**src/rtl/cam_capture.sv**
```systemverilog
// OV7670 capture front-end: synchronises the camera bus into clk, keeps the Y byte
// of every YUV422 pair and emits registered luma pixels with column/row and frame/line markers.
module cam_capture #(
  parameter int WIDTH_SOBEL = 320,
  parameter int HEIGHT      = 240,
  parameter int SYNC_STAGES = 2
) (
  input  logic       clk,
  input  logic       rst_hw,
  input  logic       PCLK,
  input  logic       Href,
  input  logic       VSYNC,
  input  logic [7:0] in_pixel,
  output logic [7:0] pix_data,
  output logic       pix_valid,
  output logic       sol,
  output logic       sof,
  output logic       eol,
  output logic       frame_done,
  output logic [9:0] col,
  output logic [9:0] row,
  output logic       err_ovf
);

  typedef enum logic [1:0] {S_WAIT_VS_HI, S_WAIT_VS_LO, S_ACTIVE} state_t;
  state_t state, state_next;

  logic [SYNC_STAGES-1:0] pclk_p, href_p, vs_p;
  logic [7:0]             pix_p [SYNC_STAGES];
  logic                   pclk_d, href_d, vs_d;
  logic                   pclk_s, href_s, vs_s;
  logic [7:0]             pix_s;

  // One registered event stage between the synchronisers and the capture logic.
  logic       ev_pclk, ev_href_rise, ev_href_fall, ev_vs_rise, ev_href, ev_vs;
  logic [7:0] ev_byte;

  logic [9:0] col_cnt, row_cnt, col_eff;
  logic       phase, phase_eff, first_line, line_any, frame_any;

  assign pclk_s = pclk_p[SYNC_STAGES-1];
  assign href_s = href_p[SYNC_STAGES-1];
  assign vs_s   = vs_p[SYNC_STAGES-1];
  assign pix_s  = pix_p[SYNC_STAGES-1];

  always_ff @(posedge clk) begin
    if (rst_hw) begin
      pclk_p <= '0;
      href_p <= '0;
      vs_p   <= '0;
      for (int i = 0; i < SYNC_STAGES; i++) pix_p[i] <= '0;
      pclk_d <= 1'b0;
      href_d <= 1'b0;
      vs_d   <= 1'b0;
      ev_pclk      <= 1'b0;
      ev_href_rise <= 1'b0;
      ev_href_fall <= 1'b0;
      ev_vs_rise   <= 1'b0;
      ev_href      <= 1'b0;
      ev_vs        <= 1'b0;
      ev_byte      <= '0;
    end else begin
      pclk_p <= {pclk_p[SYNC_STAGES-2:0], PCLK};
      href_p <= {href_p[SYNC_STAGES-2:0], Href};
      vs_p   <= {vs_p[SYNC_STAGES-2:0], VSYNC};
      pix_p[0] <= in_pixel;
      for (int i = 1; i < SYNC_STAGES; i++) pix_p[i] <= pix_p[i-1];
      pclk_d <= pclk_s;
      href_d <= href_s;
      vs_d   <= vs_s;
      ev_pclk      <= pclk_s & ~pclk_d;
      ev_href_rise <= href_s & ~href_d;
      ev_href_fall <= ~href_s & href_d;
      ev_vs_rise   <= vs_s & ~vs_d;
      ev_href      <= href_s;
      ev_vs        <= vs_s;
      ev_byte      <= pix_s;
    end
  end

  always_ff @(posedge clk) begin
    if (rst_hw) state <= S_WAIT_VS_HI;
    else        state <= state_next;
  end

  always_comb begin
    state_next = state;
    // A line start in the same cycle as a byte restarts the counters before the byte lands.
    col_eff    = ev_href_rise ? 10'd0 : col_cnt;
    phase_eff  = ev_href_rise ? 1'b0  : phase;
    case (state)
      S_WAIT_VS_HI: if (ev_vs)      state_next = S_WAIT_VS_LO;
      S_WAIT_VS_LO: if (!ev_vs)     state_next = S_ACTIVE;
      S_ACTIVE:     if (ev_vs_rise) state_next = S_WAIT_VS_LO;
      default:                      state_next = S_WAIT_VS_HI;
    endcase
  end

  always_ff @(posedge clk) begin
    if (rst_hw) begin
      pix_data   <= '0;
      pix_valid  <= 1'b0;
      sol        <= 1'b0;
      sof        <= 1'b0;
      eol        <= 1'b0;
      frame_done <= 1'b0;
      col        <= '0;
      row        <= '0;
      err_ovf    <= 1'b0;
      col_cnt    <= '0;
      row_cnt    <= '0;
      phase      <= 1'b0;
      first_line <= 1'b0;
      line_any   <= 1'b0;
      frame_any  <= 1'b0;
    end else begin
      pix_valid  <= 1'b0;
      sol        <= 1'b0;
      sof        <= 1'b0;
      eol        <= 1'b0;
      frame_done <= 1'b0;
      case (state)
        S_WAIT_VS_LO: if (!ev_vs) begin
          row_cnt    <= '0;
          col_cnt    <= '0;
          phase      <= 1'b0;
          err_ovf    <= 1'b0;
          first_line <= 1'b1;
          line_any   <= 1'b0;
          frame_any  <= 1'b0;
        end
        S_ACTIVE: begin
          if (ev_vs_rise) begin
            // Frame end aborts any line in progress without an eol.
            if (frame_any) frame_done <= 1'b1;
          end else begin
            if (ev_href_rise) begin
              col_cnt  <= '0;
              phase    <= 1'b0;
              line_any <= 1'b0;
            end
            if (ev_pclk && ev_href) begin
              phase <= ~phase_eff;
              if (!phase_eff) begin
                if (col_eff < 10'(WIDTH_SOBEL)) begin
                  pix_data  <= ev_byte;
                  pix_valid <= 1'b1;
                  col       <= col_eff;
                  row       <= row_cnt;
                  sol       <= (col_eff == 10'd0);
                  sof       <= first_line && (col_eff == 10'd0);
                  col_cnt   <= col_eff + 10'd1;
                  line_any  <= 1'b1;
                  frame_any <= 1'b1;
                end else begin
                  err_ovf <= 1'b1;
                end
              end
            end
            if (ev_href_fall && line_any) begin
              eol        <= 1'b1;
              first_line <= 1'b0;
              if (row_cnt != 10'(HEIGHT - 1)) row_cnt <= row_cnt + 10'd1;
            end
          end
        end
        default: ;
      endcase
    end
  end

endmodule

```
**config.mk**
```make
export PLATFORM = ihp-sg13g2
export DESIGN_NAME = cam_capture
export DESIGN_NICKNAME = d
export VERILOG_FILES = /design/src/rtl/cam_capture.sv
export SDC_FILE = /design/constraint.sdc
export NUM_CORES = 1
export LEC_CHECK = 0
export BUFFER_PORTS_ARGS = -buffer_cell sg13g2_buf_2
export CAP_MARGIN = 0
export CELL_PAD_IN_SITES_DETAIL_PLACEMENT = 1
export CELL_PAD_IN_SITES_GLOBAL_PLACEMENT = 1
export CORE_MARGIN = 25
export CORE_UTILIZATION = 47
export DETAILED_ROUTE_END_ITERATION = 8
export PLACE_DENSITY_LB_ADDON = 0.1
export SYNTH_ARGS = -nofsm -noshare
export SYNTH_HDL_FRONTEND = slang
export SYNTH_SLANG_ARGS = --single-unit
```
**constraint.sdc**
```tcl
create_clock -name clk -period 1.7 [get_ports clk]
set_input_delay 0.17 -clock clk [delete_from_list [all_inputs] [get_ports clk]]
set_output_delay 0.17 -clock clk [all_outputs]
set_load 0.01 [all_outputs]
```
==> results of run 1 <==
## worst reg2reg max path, stage delays in order, from the launching register on
cell and delay [ns]:
sg13g2_dfrbpq_1 0.23, sg13g2_o21ai_1 0.21, sg13g2_a21oi_2 0.15, sg13g2_nor4_2 0.25, sg13g2_buf_4 0.23, sg13g2_buf_4 0.15, sg13g2_nand2_2 0.06, sg13g2_a21oi_2 0.07
## what timing repair did
item	in CTS	in global routing
gates resized for setup	0	0
endpoints found under the hold margin	11	1
hold buffers	11	1
## power groups by stage
stage | clock (mW) | sequential (mW) | combinational, mW
floorplan | 0 | 3.16 | 0.0767
global placement | 0 | 3.17 | 0.0989
detailed placement | 0 | 3.17 | 0.101
CTS | 1.36 | 3.13 | 0.117
global route | 1.45 | 3.13 | 0.139
finish | 1.31 | 3.13 | 0.123
## layer usage
layer	routed length, um	track usage	up-vias
Metal5	0	0	-
Metal2	7371	0.1516	1327
Metal4	129	0	0
Metal3	5650	0.09159	31
Metal1	-	-	1687
## synthesized netlist by cell type
| library cell | instances |
|---|---|
| sg13g2_nand2_2 | 20 |
| sg13g2_a21oi_1 | 27 |
| sg13g2_nor3_1 | 8 |
| sg13g2_nor2b_1 | 43 |
| sg13g2_tiehi | 1 |
| sg13g2_nand3_1 | 12 |
| sg13g2_a221oi_1 | 3 |
| sg13g2_buf_1 | 11 |
| sg13g2_nor4_1 | 3 |
| sg13g2_and3_1 | 3 |
| sg13g2_nor2_1 | 21 |
| sg13g2_buf_8 | 2 |
| sg13g2_mux2_1 | 1 |
| sg13g2_or2_1 | 1 |
| sg13g2_a21oi_2 | 20 |
| sg13g2_a21o_1 | 4 |
| sg13g2_dfrbpq_1 | 97 |
| sg13g2_or4_1 | 2 |
| sg13g2_nor4_2 | 1 |
| sg13g2_nand2b_1 | 3 |
| sg13g2_nand2b_2 | 1 |
| sg13g2_or3_1 | 2 |
| sg13g2_nand4_1 | 6 |
| sg13g2_nand3b_1 | 8 |
| sg13g2_nand2_1 | 45 |
| sg13g2_a22oi_1 | 5 |
| sg13g2_o21ai_1 | 16 |
| sg13g2_and2_1 | 12 |
| sg13g2_xor2_1 | 1 |
| sg13g2_buf_2 | 4 |
| sg13g2_inv_1 | 14 |
## worst max path at each step
| stage | endpoint | slack (ns) |
|---|---|---|
| final | row[0] | 0.24 |
| after global routing | pix_data[2] | 0.09 |
| after CTS | pix_data[0] | 0.24 |
| after detailed placement | pix_data[0] | 0.28 |
| after global placement | pix_data[1] | 0.36 |
| after floorplan | row[4] | 0.49 |
## sequential cells by signal, summed over array words and instances (netlist names), 2 cells and up
register,cells
pix_data,8
href_p,2
row_cnt,10
pclk_p,2
pix_p,16
state,2
col,10
row,10
ev_byte,8
col_cnt,10
vs_p,2
## layout by cell type, fill, tap and decap left out, drive strengths merged
master | synthesis | final
and3 | 3 | 3
nor4 | 4 | 4
or2 | 1 | 1
dfrbpq | 97 | 97
nor3 | 8 | 8
nand2 | 65 | 65
tiehi | 1 | 97
and2 | 12 | 12
dlygate4sd3 | 0 | 12
nor2b | 43 | 43
or4 | 2 | 2
o21ai | 16 | 16
inv | 14 | 29
buf | 17 | 88
nand3b | 8 | 8
nand3 | 12 | 12
a221oi | 3 | 3
a22oi | 5 | 5
nand2b | 4 | 4
xor2 | 1 | 1
nand4 | 6 | 6
a21o | 4 | 4
nor2 | 21 | 21
mux2 | 1 | 1
or3 | 2 | 2
a21oi | 47 | 47
## per-stage QoR
step           std cells  instance area, um2  hold slack, ns  utilization
2_1_floorplan        493                8299          0.2144            -
3_3_place_gp         547                8751          0.2179       0.5536
3_5_place_dp         547                8751          0.2199       0.5536
4_1_cts              590                9404         0.01199       0.5949
5_1_grt              591                9420          0.2409       0.5960
6_report             591                9420          0.2290       0.5960
## logic make-up after synthesis
family | after synthesis | share of synthesized area
flip-flops | 97 | 0.6251
AO/OA/AOI/OAI | 75 | 0.1090
buffers and inverters | 31 | 0.03150
XOR/XNOR | 1 | 0.001909
other | 1 | 0.0009547
AND/OR/NAND/NOR | 191 | 0.2291
multiplexers | 1 | 0.002387
## final cells by class
cell class	count	area (um2)
clock inverter	15	81.65
clock buffer	17	391.9
inverter	14	76.20
multi-input combinational	268	2604
fill	1017	6387
sequential	97	4752
tie	97	704.0
timing repair buffer	83	811.0
==> results, run 1 <==
- The die covers 31390 um2.
- The top cell type by total area after synthesis is sg13g2_dfrbpq_1.
- The remaining design rule violation count is 0.
- In this run the static leakage power is 390.1 nW.
- The worst register-to-register path ends at row[0].
- After floorplanning, the core was divided into 33 placement rows.
- Sorting the synthesized cells by area gives the leading types as sg13g2_dfrbpq_1 63%, sg13g2_nor2b_1 5.1%, sg13g2_nand2_1 4.3%, sg13g2_a21oi_2 3.8%, sg13g2_a21oi_1 3.2%.
- The count of clock tree sinks is 97.
- The category of the most critical setup path is flip-flop to flip-flop.
- The total grt overflow is 0.
- The number of pins exceeding their max-slew limit in the final report is 0.
- For this design the ratio of total power to cell area is 485.2 nW/um2.
- The total number of yosys warnings is 1.
- The reported net switching power is 0.6579 mW.
- The cell depth of the worst flop-to-flop path is 7.
- The path class of the tightest hold or removal check is flip-flop to flip-flop.
- Summed over all layers, the routed wires come to 13150 um.
- The headroom to the max-slew limit is 0.7832.
- For this run, the detailed router's first-pass iteration total came to 4.
- The total setup buffers inserted after CTS is 0.
- The clock buffer count from CTS is 17.
- The clock period could shrink to 1.461 ns.
- The final-layout setup total negative slack is 0 ns.
- The core region is 15810 um2.
- The most critical setup path has its startpoint at col_cnt[6].
- The worst register-to-register path begins at col_cnt[6].
- The boundary pin count is 47.
- In this design, the stage delay of the slowest critical-path cell is 0.25 ns.
- Traced cell by cell, the critical path runs through o21ai_1, a21oi_2, nor4_2, buf_4, buf_4, nand2_2, a21oi_2.
- The number of failing hold endpoints at the final stage is 0.
- The total power after layout is 4.570 mW.
- The worst setup path is captured at a flip-flop.
- The peak fanout along the critical path is 8.
- The share of synthesized area in the top cell type comes to 0.6251.
- The clock arrives with 0.004966 ns of skew.
- The pre-CTS setup slack is 0.2805 ns.
- The fraction of the yosys area taken by sequential cells is 0.6251.
- After the first detailed-routing iteration, the DRC count stood at 124.
- The H-tree was split into 4 levels.
- The required time at the endpoint of the critical path is 1.91 ns.
- The actual transition at the worst max-transition pin is 0.5436 ns.
- The worst-case register-to-register setup slack is 0.24 ns.
- TritonCTS built the clock tree.
- Setup violations remaining at the end of the flow were counted as 0.
- After detailed routing, the average wire length per cell comes to 22.25 um.
- The pin count of the biggest net entering global routing is 17.
- The number of buffers and inverters on the critical path is 2.
- The number of antenna cells inserted is 0.
- The reported max-cap violation count is 0.
- Across every metal layer, demand over resource in global routing totals 0.05913.
- The worst endpoint data arrival time is 1.67 ns.
- Tap insertion was completed with 0 tapcells.
- The checks that failed: fanout limit.
- The cell-internal power is 3.912 mW.
- The number of cells on the worst hold path is 1.
- In the final layout, the share of cells above drive strength 1 is 0.1827.
- Synthesis produced 397 cells.
- The share of total power dissipated in sequential elements is 0.686.
- The last weighted congestion value of the routability-driven placer is 0.5006.
- After detailed routing, the number of vias per cell comes to 5.152.
- The run finished, with violations left.
- Measured along the x axis, the die boundary spans 177.2 um.
- Setup repair after global routing left no endpoint under its margin.
- The share of total power dissipated in combinational logic is 0.027.
- The count of distinct cell types in the synthesized netlist is 31.
- The post-route antenna net violation count is 0.
- The effective utilization at floorplan is 0.4809.
- The clock passes through at most 2 buffers.
- Of the total power, the share spent switching nets is 0.1440.
- The layout-stage area growth over the synthesis result is 23.91%.
- The worst hold path terminates at ev_pclk.
- Across the VDD grid, the largest voltage drop is 8.802 mV.
- The number of antenna violations at the first check in global routing is 0.
- The tree is rooted in a sg13g2_buf_4.
- At the later pin of the worst-skew pair, clock insertion delay measures 0.34 ns.
- The critical path runs through a total of 7 cells.
- The hold path startpoint is pclk_d.
- The category of the worst setup path launch point is a flip-flop.
- The clock slew at the register clock pins of the worst setup and hold paths is 0.04 ns.
- The HPWL after detailed placement is 9929 um.
- The library cell contributing the largest single delay on the critical path is sg13g2_nor4_2.
- After synthesis, the mean cell area works out to 19.15 um2.
- The count of buffers from port buffering is 46.
- The category of cells accounting for the largest share of critical-path delay is compound AO/OA/AOI/OAI gates.
- The synthesized design contains 97 register bits.
- The number of global-route vias before repair is 3319.
- The die outline height is 177.2 um.
- Setup slack closes at 0.2391 ns.
- In the finished design, the share of the clock period the worst path needs comes to 0.8594.
- The achievable clock frequency is 684.5 MHz.
- The final net count is 591.
- The max-fanout violation count is 1.
- The post-synth design cell area is 7602 um2.
- The global-route wire length before repair is 21070 um.
- Across all layers, the routed design uses 3045 vias.
- The share of total power dissipated in the clock network is 0.287.
No activity file was read; power rests on OpenSTA's default activity.
==> inputs of run 2 (changes only) <==
--- a/config.mk
+++ b/config.mk
@@ -12,4 +12,5 @@
 export CORE_MARGIN = 25
-export CORE_UTILIZATION = 47
+export CORE_UTILIZATION = 45
 export DETAILED_ROUTE_END_ITERATION = 8
+export GPL_ROUTABILITY_DRIVEN = 0
 export PLACE_DENSITY_LB_ADDON = 0.1
==> constraint.sdc (replaced) <==
create_clock -name clk -period 1.7 [get_ports clk]
set_input_delay 0.34 -clock clk [delete_from_list [all_inputs] [get_ports clk]]
set_output_delay 0.34 -clock clk [all_outputs]
set_load 0.01 [all_outputs]
==> results, run 2 (synthesis gave the netlist of run 1 again) <==
- The clock buffer count from CTS is 17 (unchanged).
- The count of standard-cell rows was 33 (unchanged).
- The delay of the slowest cell on the worst path is 0.25 ns (about the same).
- The reported max-cap violation count is 0 (unchanged).
- The number of filler cells placed in the layout is 1076 (+5.8%).
- The maximum vdd ir drop is 4.945 mV (-44%).
- The clock tree skew after final layout is 0.004461 ns (-0.0005048 ns).
- The core footprint is 16110 um2 (+1.9%).
- The final net count is 579 (-2.0%).
- The number of antenna violations at the first check in global routing is 0 (unchanged).
- The endpoint identified for the worst register-to-register timing path is row[8].
- The HPWL after detailed placement is 10200 um (+2.8%).
- The count of vias placed by the detailed router is 2992 (-1.7%).
- The layout cell share with drive strength beyond 1 is 0.1848 (+0.002060).
- The clock slew at the register clock pins of the worst setup and hold paths is 0.04 ns (about the same).
- The post-cts sizing count is 0 (unchanged).
- The effective utilization at floorplan is 0.4720 (-0.008940).
- The headroom to the max-slew limit is 0.8076 (+0.02435).
- The slowest stage of the critical path belongs to the cell sg13g2_buf_1.
- The power density over the cells was 494.5 nW/um2 (+1.9%).
- The library cells used most frequently in the layout, excluding fill and tap cells, are 97 x sg13g2_dfrbpq_1, 97 x sg13g2_tiehi, 46 x sg13g2_buf_2, 45 x sg13g2_nand2_1, 43 x sg13g2_nor2b_1.
- The pin count of the biggest net entering global routing was 17 (unchanged).
- The total setup buffers inserted after CTS is 0 (unchanged).
- The register bank with the most flops is pix_p.
- The number of failing setup endpoints in the final timing report came to 0 (unchanged).
- The worst setup path is of the flip-flop to flip-flop kind.
- The DRC violation total after the first TritonRoute iteration is 167 (+35%).
- The tapcell count is 0 (unchanged).
- Walking the worst path, the cells encountered are o21ai_1, a21oi_2, nor4_2, buf_1, buf_1, nand2_2, a21oi_2.
- The number of flip-flops in the largest register is 16 (unchanged).
- The post-route antenna net violation count came to 0 (unchanged).
- Broken down by cell family, the worst path's largest delay share belongs to buffers and inverters.
- The shortest clock period the worst path allows after layout came to 1.450 ns (-0.01046 ns).
- The setup slack of the critical path after layout is 0.2496 ns (+0.01046 ns).
- The deepest clock path buffer count is 2 (unchanged).
- The final-layout setup total negative slack is 0 ns (unchanged).
- The sink of the worst hold path is pix_p[0][1].
- The cell depth of the worst flop-to-flop path was 7 (unchanged).
- The class of the tightest hold or removal check is input port to flip-flop.
- The global-route wire length before repair is 21180 um (+0.55%).
- The count of buffers from port buffering is 46 (unchanged).
- The TritonCTS clock tree is built.
- The area of the die is 32390 um2 (+3.2%).
- The die outline height came to 180.0 um (+1.6%).
- The number of antenna cells inserted was 0 (unchanged).
- The count of clock tree sinks was 97 (unchanged).
- The wire length per cell after detailed routing is 22.70 um (+2.0%).
- The source of the critical timing path is col_cnt[6].
- The total grt overflow is 0 (unchanged).
- The critical register-to-register path startpoint is col_cnt[6].
- The horizontal die dimension is 180.0 um (+1.6%).
- The required time at the endpoint of the critical path is 1.91 ns (about the same).
- The boundary pin count is 47 (unchanged).
- The number of cells on the worst hold path is 2 (+1).
- The category of the worst setup path launch point is a flip-flop.
- The run finished, with violations left.
- The per-cell via count in the routed design was 5.168 (+0.30%).
- The number of global-route vias before repair was 3270 (-1.5%).
- Setup repair after global routing left no endpoint under its margin.
- The number of failing hold endpoints at the final stage is 0 (unchanged).
- The static leakage is 412.4 nW (+5.7%).
- The pre-CTS setup slack was 0.2669 ns (-0.01356 ns).
- The final wirelength is 13150 um (about the same).
- The max-fanout violation count is 1 (unchanged).
- The number of buffers and inverters on the critical path was 2 (unchanged).
- The actual transition at the worst max-transition pin is 0.4825 ns (-0.06106 ns).
- The achievable clock frequency is 689.4 MHz (+0.72%).
- The worst-case register-to-register setup slack is 0.25 ns (about the same).
- The remaining design rule violation count is 0 (unchanged).
- The kind of end point of the critical path is a flip-flop.
- The checks that failed: fanout limit.
- The post-route core utilization is 0.5726 (-0.02336).
- The length of the first detailed-routing pass in iterations came to 4 (unchanged).
- Clock tree synthesis selected as its root buffer the cell sg13g2_buf_4.
- The global-route usage over all layers is 0.05841 (-0.0007220).
- The post-route clock period utilization came to 0.8532 (-0.006153).
- The worst endpoint data arrival time is 1.66 ns (about the same).
- The later-pin clock latency in the skew report is 0.34 ns (about the same).
- The layout-stage area growth over the synthesis result is 21.31%.
- The number of H-tree levels is 4 (unchanged).
- The number of pins exceeding their max-slew limit in the final report was 0 (unchanged).
- The peak fanout along the critical path is 8 (unchanged).
- The post-cts hold buffer count was 0 (-11).
- The hold path startpoint is in_pixel[1].
run 2: cell count changes in the layout (fill, tap and decap cells not counted):
| cell | change |
|---|---|
| sg13g2_buf_1 | +1 |
| sg13g2_buf_2 | -1 |
| sg13g2_dlygate4sd3_1 | -12 |
run 2: final cells by class:
type,instances,area (um2),area share
clock buffer,17,391.9,0.04249
tie,97,704.0,0.07633
timing repair buffer,71,613.3,0.06650
clock inverter,15,81.65,0.008853
sequential,97,4752,0.5152
multi-input combinational,268,2604,0.2823
inverter,14,76.20,0.008263
run 2: power breakdown:
part | total (mW) | internal [mW] | switching (mW)
combinational | 0.105 | 0.0369 | 0.0678
sequential | 3.13 | 3.12 | 0.00954
clock | 1.32 | 0.737 | 0.585
run 2: metal layers:
layer / share of wire / global-route usage / wire (um)
Metal3: 0.43 / 0.08866 / 5666
Metal2: 0.55 / 0.1515 / 7238
Metal5: 0 / 0 / 0
Metal4: 0.018 / 0.0007067 / 240
run 2: worst register-to-register path, stage delays in order, from the launching register on:
cell	delay, ns
sg13g2_dfrbpq_1	0.24
sg13g2_o21ai_1	0.21
sg13g2_a21oi_2	0.14
sg13g2_nor4_2	0.13
sg13g2_buf_1	0.19
sg13g2_buf_1	0.25
sg13g2_nand2_2	0.10
sg13g2_a21oi_2	0.06
run 2: worst max-delay path by stage:
stage	end	slack, ns	cells after the start
after floorplan	col_cnt[7]	0.46	6
after global placement	row[8]	0.33	7
after detailed placement	col_cnt[7]	0.27	6
after CTS	row[8]	0.24	7
after global routing	row[8]	0.13	7
final	row[8]	0.25	7
run 2: through the flow:
stage | area (um2) | cells | power, mW | hold slack, ns
floorplan | 8299 | 493 | 3.241 | 0.2144
global placement | 8749 | 547 | 3.267 | 0.2178
detailed placement | 8749 | 547 | 3.270 | 0.2290
CTS | 9223 | 579 | 4.600 | 0.1291
global route | 9223 | 579 | 4.710 | 0.1134
finish | 9223 | 579 | 4.560 | 0.1479
==> inputs of run 3 (changes only) <==
Settings changed: CORE_UTILIZATION 45 to 43.
Clock period 1.7 ns to 1.3 ns, I/O delays scaled along.
==> results, run 3 (synthesis gave the netlist of run 1 again) <==
- The number of filler cells placed in the layout is 1134 (+5.4%).
- The remaining design rule violation count is 0 (unchanged).
- The final wirelength was 13320 um (+1.3%).
- After global routing, the most crowded layer is Metal2.
- The final cell count without fillers is 602 (+4.0%).
- The Metal3 routing resource usage after global routing is 0.09088 (+0.002218).
- The number of cells on the worst hold path is 2 (unchanged).
- In the layout the commonest cells are 97 x sg13g2_dfrbpq_1, 97 x sg13g2_tiehi, 53 x sg13g2_buf_2, 45 x sg13g2_nand2_1, 43 x sg13g2_nor2b_1.
- The count of buffers from port buffering is 46 (unchanged).
- The worst-case register-to-register setup slack is 0.10 ns (-0.15 ns).
- The effective utilization at floorplan was 0.4465 (-0.02550).
- The worst register-to-register path ends at col_cnt[7].
- The cell depth of the worst flop-to-flop path is 6 (-1).
- The share of total power in the clock network is 0.290 (about the same).
- The critical path is of the flip-flop to flip-flop type.
- The combined area of the multi-input logic cells is 2607 um2 (+0.14%).
- STA classifies the critical path endpoint as a flip-flop.
- The horizontal die dimension was 183.0 um (+1.7%).
- The actual transition at the worst max-transition pin was 0.2396 ns (-0.2429 ns).
- The share of total power in sequential cells is 0.686 (about the same).
- The DRC violation total after the first TritonRoute iteration is 117 (-30%).
- The number of failing hold endpoints at the final stage is 0 (unchanged).
- The length of the first detailed-routing pass in iterations is 4 (unchanged).
- The reported net switching power is 0.8730 mW (+32%).
- The reported max-cap violation count came to 0 (unchanged).
- The static leakage came to 461.1 nW (+12%).
- The proportion of total power due to net switching was 0.1461 (+0.0009082).
- The source of the critical timing path is state[1].
- The Metal2 usage in global routing is 0.1358 (-0.01569).
- The achievable clock frequency came to 833.9 MHz (+21%).
- The total grt overflow was 0 (unchanged).
- The max-fanout violation count is 1 (unchanged).
- The later-pin clock latency in the skew report was 0.33 ns (about the same).
- The number of flip-flops in the largest register came to 16 (unchanged).
- The clock tree skew after final layout is 0.007066 ns (+0.002605 ns).
- The number of buffers and inverters on the critical path is 1 (-1).
- The post-route clock period utilization came to 0.9225 (+0.06928).
- The core footprint is 17030 um2 (+5.7%).
- The boundary pin count is 47 (unchanged).
- The layout cell share with drive strength beyond 1 is 0.1977 (+0.01287).
- The sequential standard cell area is 4752 um2 (unchanged).
- Walking the worst path, the cells encountered are nor2b_1, buf_1, nand4_1, nor2b_1, nand3_1, a22oi_1.
- The maximum vdd ir drop came to 7.522 mV (+52%).
- The worst endpoint data arrival time is 1.40 ns (-0.26 ns).
- The library cell contributing the largest single delay on the critical path is sg13g2_dfrbpq_1.
- The clock slew at the register clock pins of the worst setup and hold paths came to 0.04 ns (about the same).
- The cell family contributing the most delay on the critical path is simple AND/OR/NAND/NOR gates.
- By instance count, the cell type seen most on the critical path is sg13g2_nor2b_1.
- The count of vias placed by the detailed router is 3070 (+2.6%).
- The number of antenna violations at the first check in global routing is 0 (unchanged).
- The combinational share of power is 0.025 (+0.002).
- The number of H-tree levels is 4 (unchanged).
- The Metal4 demand-to-capacity share in global routing came to 0.0004011 (-0.0003056).
- Counting flops per register, the top entry is pix_p.
- The HPWL after detailed placement came to 10340 um (+1.4%).
- The number of pins exceeding their max-slew limit in the final report is 0 (unchanged).
- The count of placed standard cells including taps was 568 (+3.8%).
- The wire length per cell after detailed routing is 22.12 um (-2.6%).
- The clock buffer count from CTS is 17 (unchanged).
- The flow ran to the end, but the final reports show violations.
- The required time at the endpoint of the critical path is 1.50 ns (-0.41 ns).
- The post-cts hold buffer count is 0 (unchanged).
- STA classifies the critical path startpoint as a flip-flop.
- The post-route antenna net violation count is 0 (unchanged).
- The global-route usage over all layers came to 0.05556 (-0.002853).
- The delay of the slowest cell on the worst path is 0.22 ns (-0.03 ns).
- The startpoint identified for the worst hold timing path is PCLK.
- The count of clock tree sinks is 97 (unchanged).
- The peak fanout along the critical path is 5 (-3).
- The final reports fail on fanout limit.
- The path class of the tightest hold or removal check is input port to flip-flop.
- The area of the die came to 33480 um2 (+3.4%).
- The cell chosen for the clock root is sg13g2_buf_4.
- The number of antenna cells inserted is 0 (unchanged).
- The per-cell via count in the routed design is 5.100 (-1.3%).
- The tapcell count is 0 (unchanged).
- The global-route wire length before repair was 21560 um (+1.8%).
- The number of global-route vias before repair came to 3448 (+5.4%).
- The number of failing setup endpoints in the final timing report is 0 (unchanged).
- The area growth from synthesis to layout is 24.01%.
- The final net count is 602 (+4.0%).
- The pin count of the biggest net entering global routing came to 17 (unchanged).
- The cell-internal power is 5.101 mW (+31%).
- The final-layout setup total negative slack came to 0 ns (unchanged).
- The shortest clock period the worst path allows after layout is 1.199 ns (-0.2512 ns).
- The count of standard-cell rows is 34 (+3.0%).
- The power density over the cells is 633.7 nW/um2 (+28%).
- For hold timing, the worst endpoint is pclk_p[0].
- The die outline height came to 183.0 um (+1.7%).
- In this run the critical register-to-register path is launched from state[1].
- The minimum hold slack is 0.08030 ns (-0.06765 ns).
- The headroom to the max-slew limit is 0.9044 (+0.09689).
- The deepest clock path buffer count was 2 (unchanged).
- The TritonCTS clock tree is built.
==> run 3: cell count changes in the layout (fill, tap and decap cells not counted) <==
cell and delta:
sg13g2_nor2_2 +1, sg13g2_and3_1 -1, sg13g2_buf_2 +7, sg13g2_buf_4 +3, sg13g2_nor2_1 -1, sg13g2_buf_1 +13, sg13g2_and3_2 +1
==> run 3: power by group through the flow <==
stage	clock network, mW	logic [mW]	registers (mW)
3_5_place_dp	0	0.143	4.14
5_1_grt	1.92	0.169	4.09
4_1_cts	1.79	0.144	4.10
3_3_place_gp	0	0.139	4.14
6_report	1.73	0.147	4.10
2_1_floorplan	0	0.100	4.14
==> run 3: layout make-up <==
type | count | share of cell area
clock buffer | 17 | 0.04157
multi-input combinational | 268 | 0.2766
timing repair buffer | 94 | 0.08641
clock inverter | 15 | 0.008661
sequential | 97 | 0.5040
tie | 97 | 0.07467
inverter | 14 | 0.008083
==> run 3: timing repair <==
item | in CTS | in global routing
gates resized for setup | 0 | 6
endpoints found under the setup margin | 0 | 26
setup buffers | 0 | 2
==> run 3: how the worst max path moves through the flow <==
stage                              to  slack, ns  cells past startpoint
after floorplan                row[4]       0.09                      6
after global placement     row_cnt[1]       0.12                      5
after detailed placement  pix_data[5]       0.07                      7
after CTS                 pix_data[5]       0.03                      7
after global routing      pix_data[5]      -0.01                      7
final                      col_cnt[7]       0.10                      6
==> run 3: per-stage QoR <==
step / cell area (um2) / total power [mW] / worst slack [ns] / utilization
6_report: 9428 / 5.975 / 0.1008 / 0.5537
5_1_grt: 9428 / 6.183 / -0.009619 / 0.5537
2_1_floorplan: 8299 / 4.238 / 0.08745 / -
3_5_place_dp: 8918 / 4.285 / 0.07378 / 0.5238
4_1_cts: 9391 / 6.026 / 0.02505 / 0.5516
3_3_place_gp: 8918 / 4.280 / 0.1155 / 0.5238
==> run 3: layer usage <==
metal | up-vias | part of all wire | wire length [um]
Metal1 | 1711 | - | -
Metal2 | 1324 | 0.54 | 7225
Metal3 | 35 | 0.44 | 5905
Metal4 | 0 | 0.014 | 187
Metal5 | - | 0 | 0
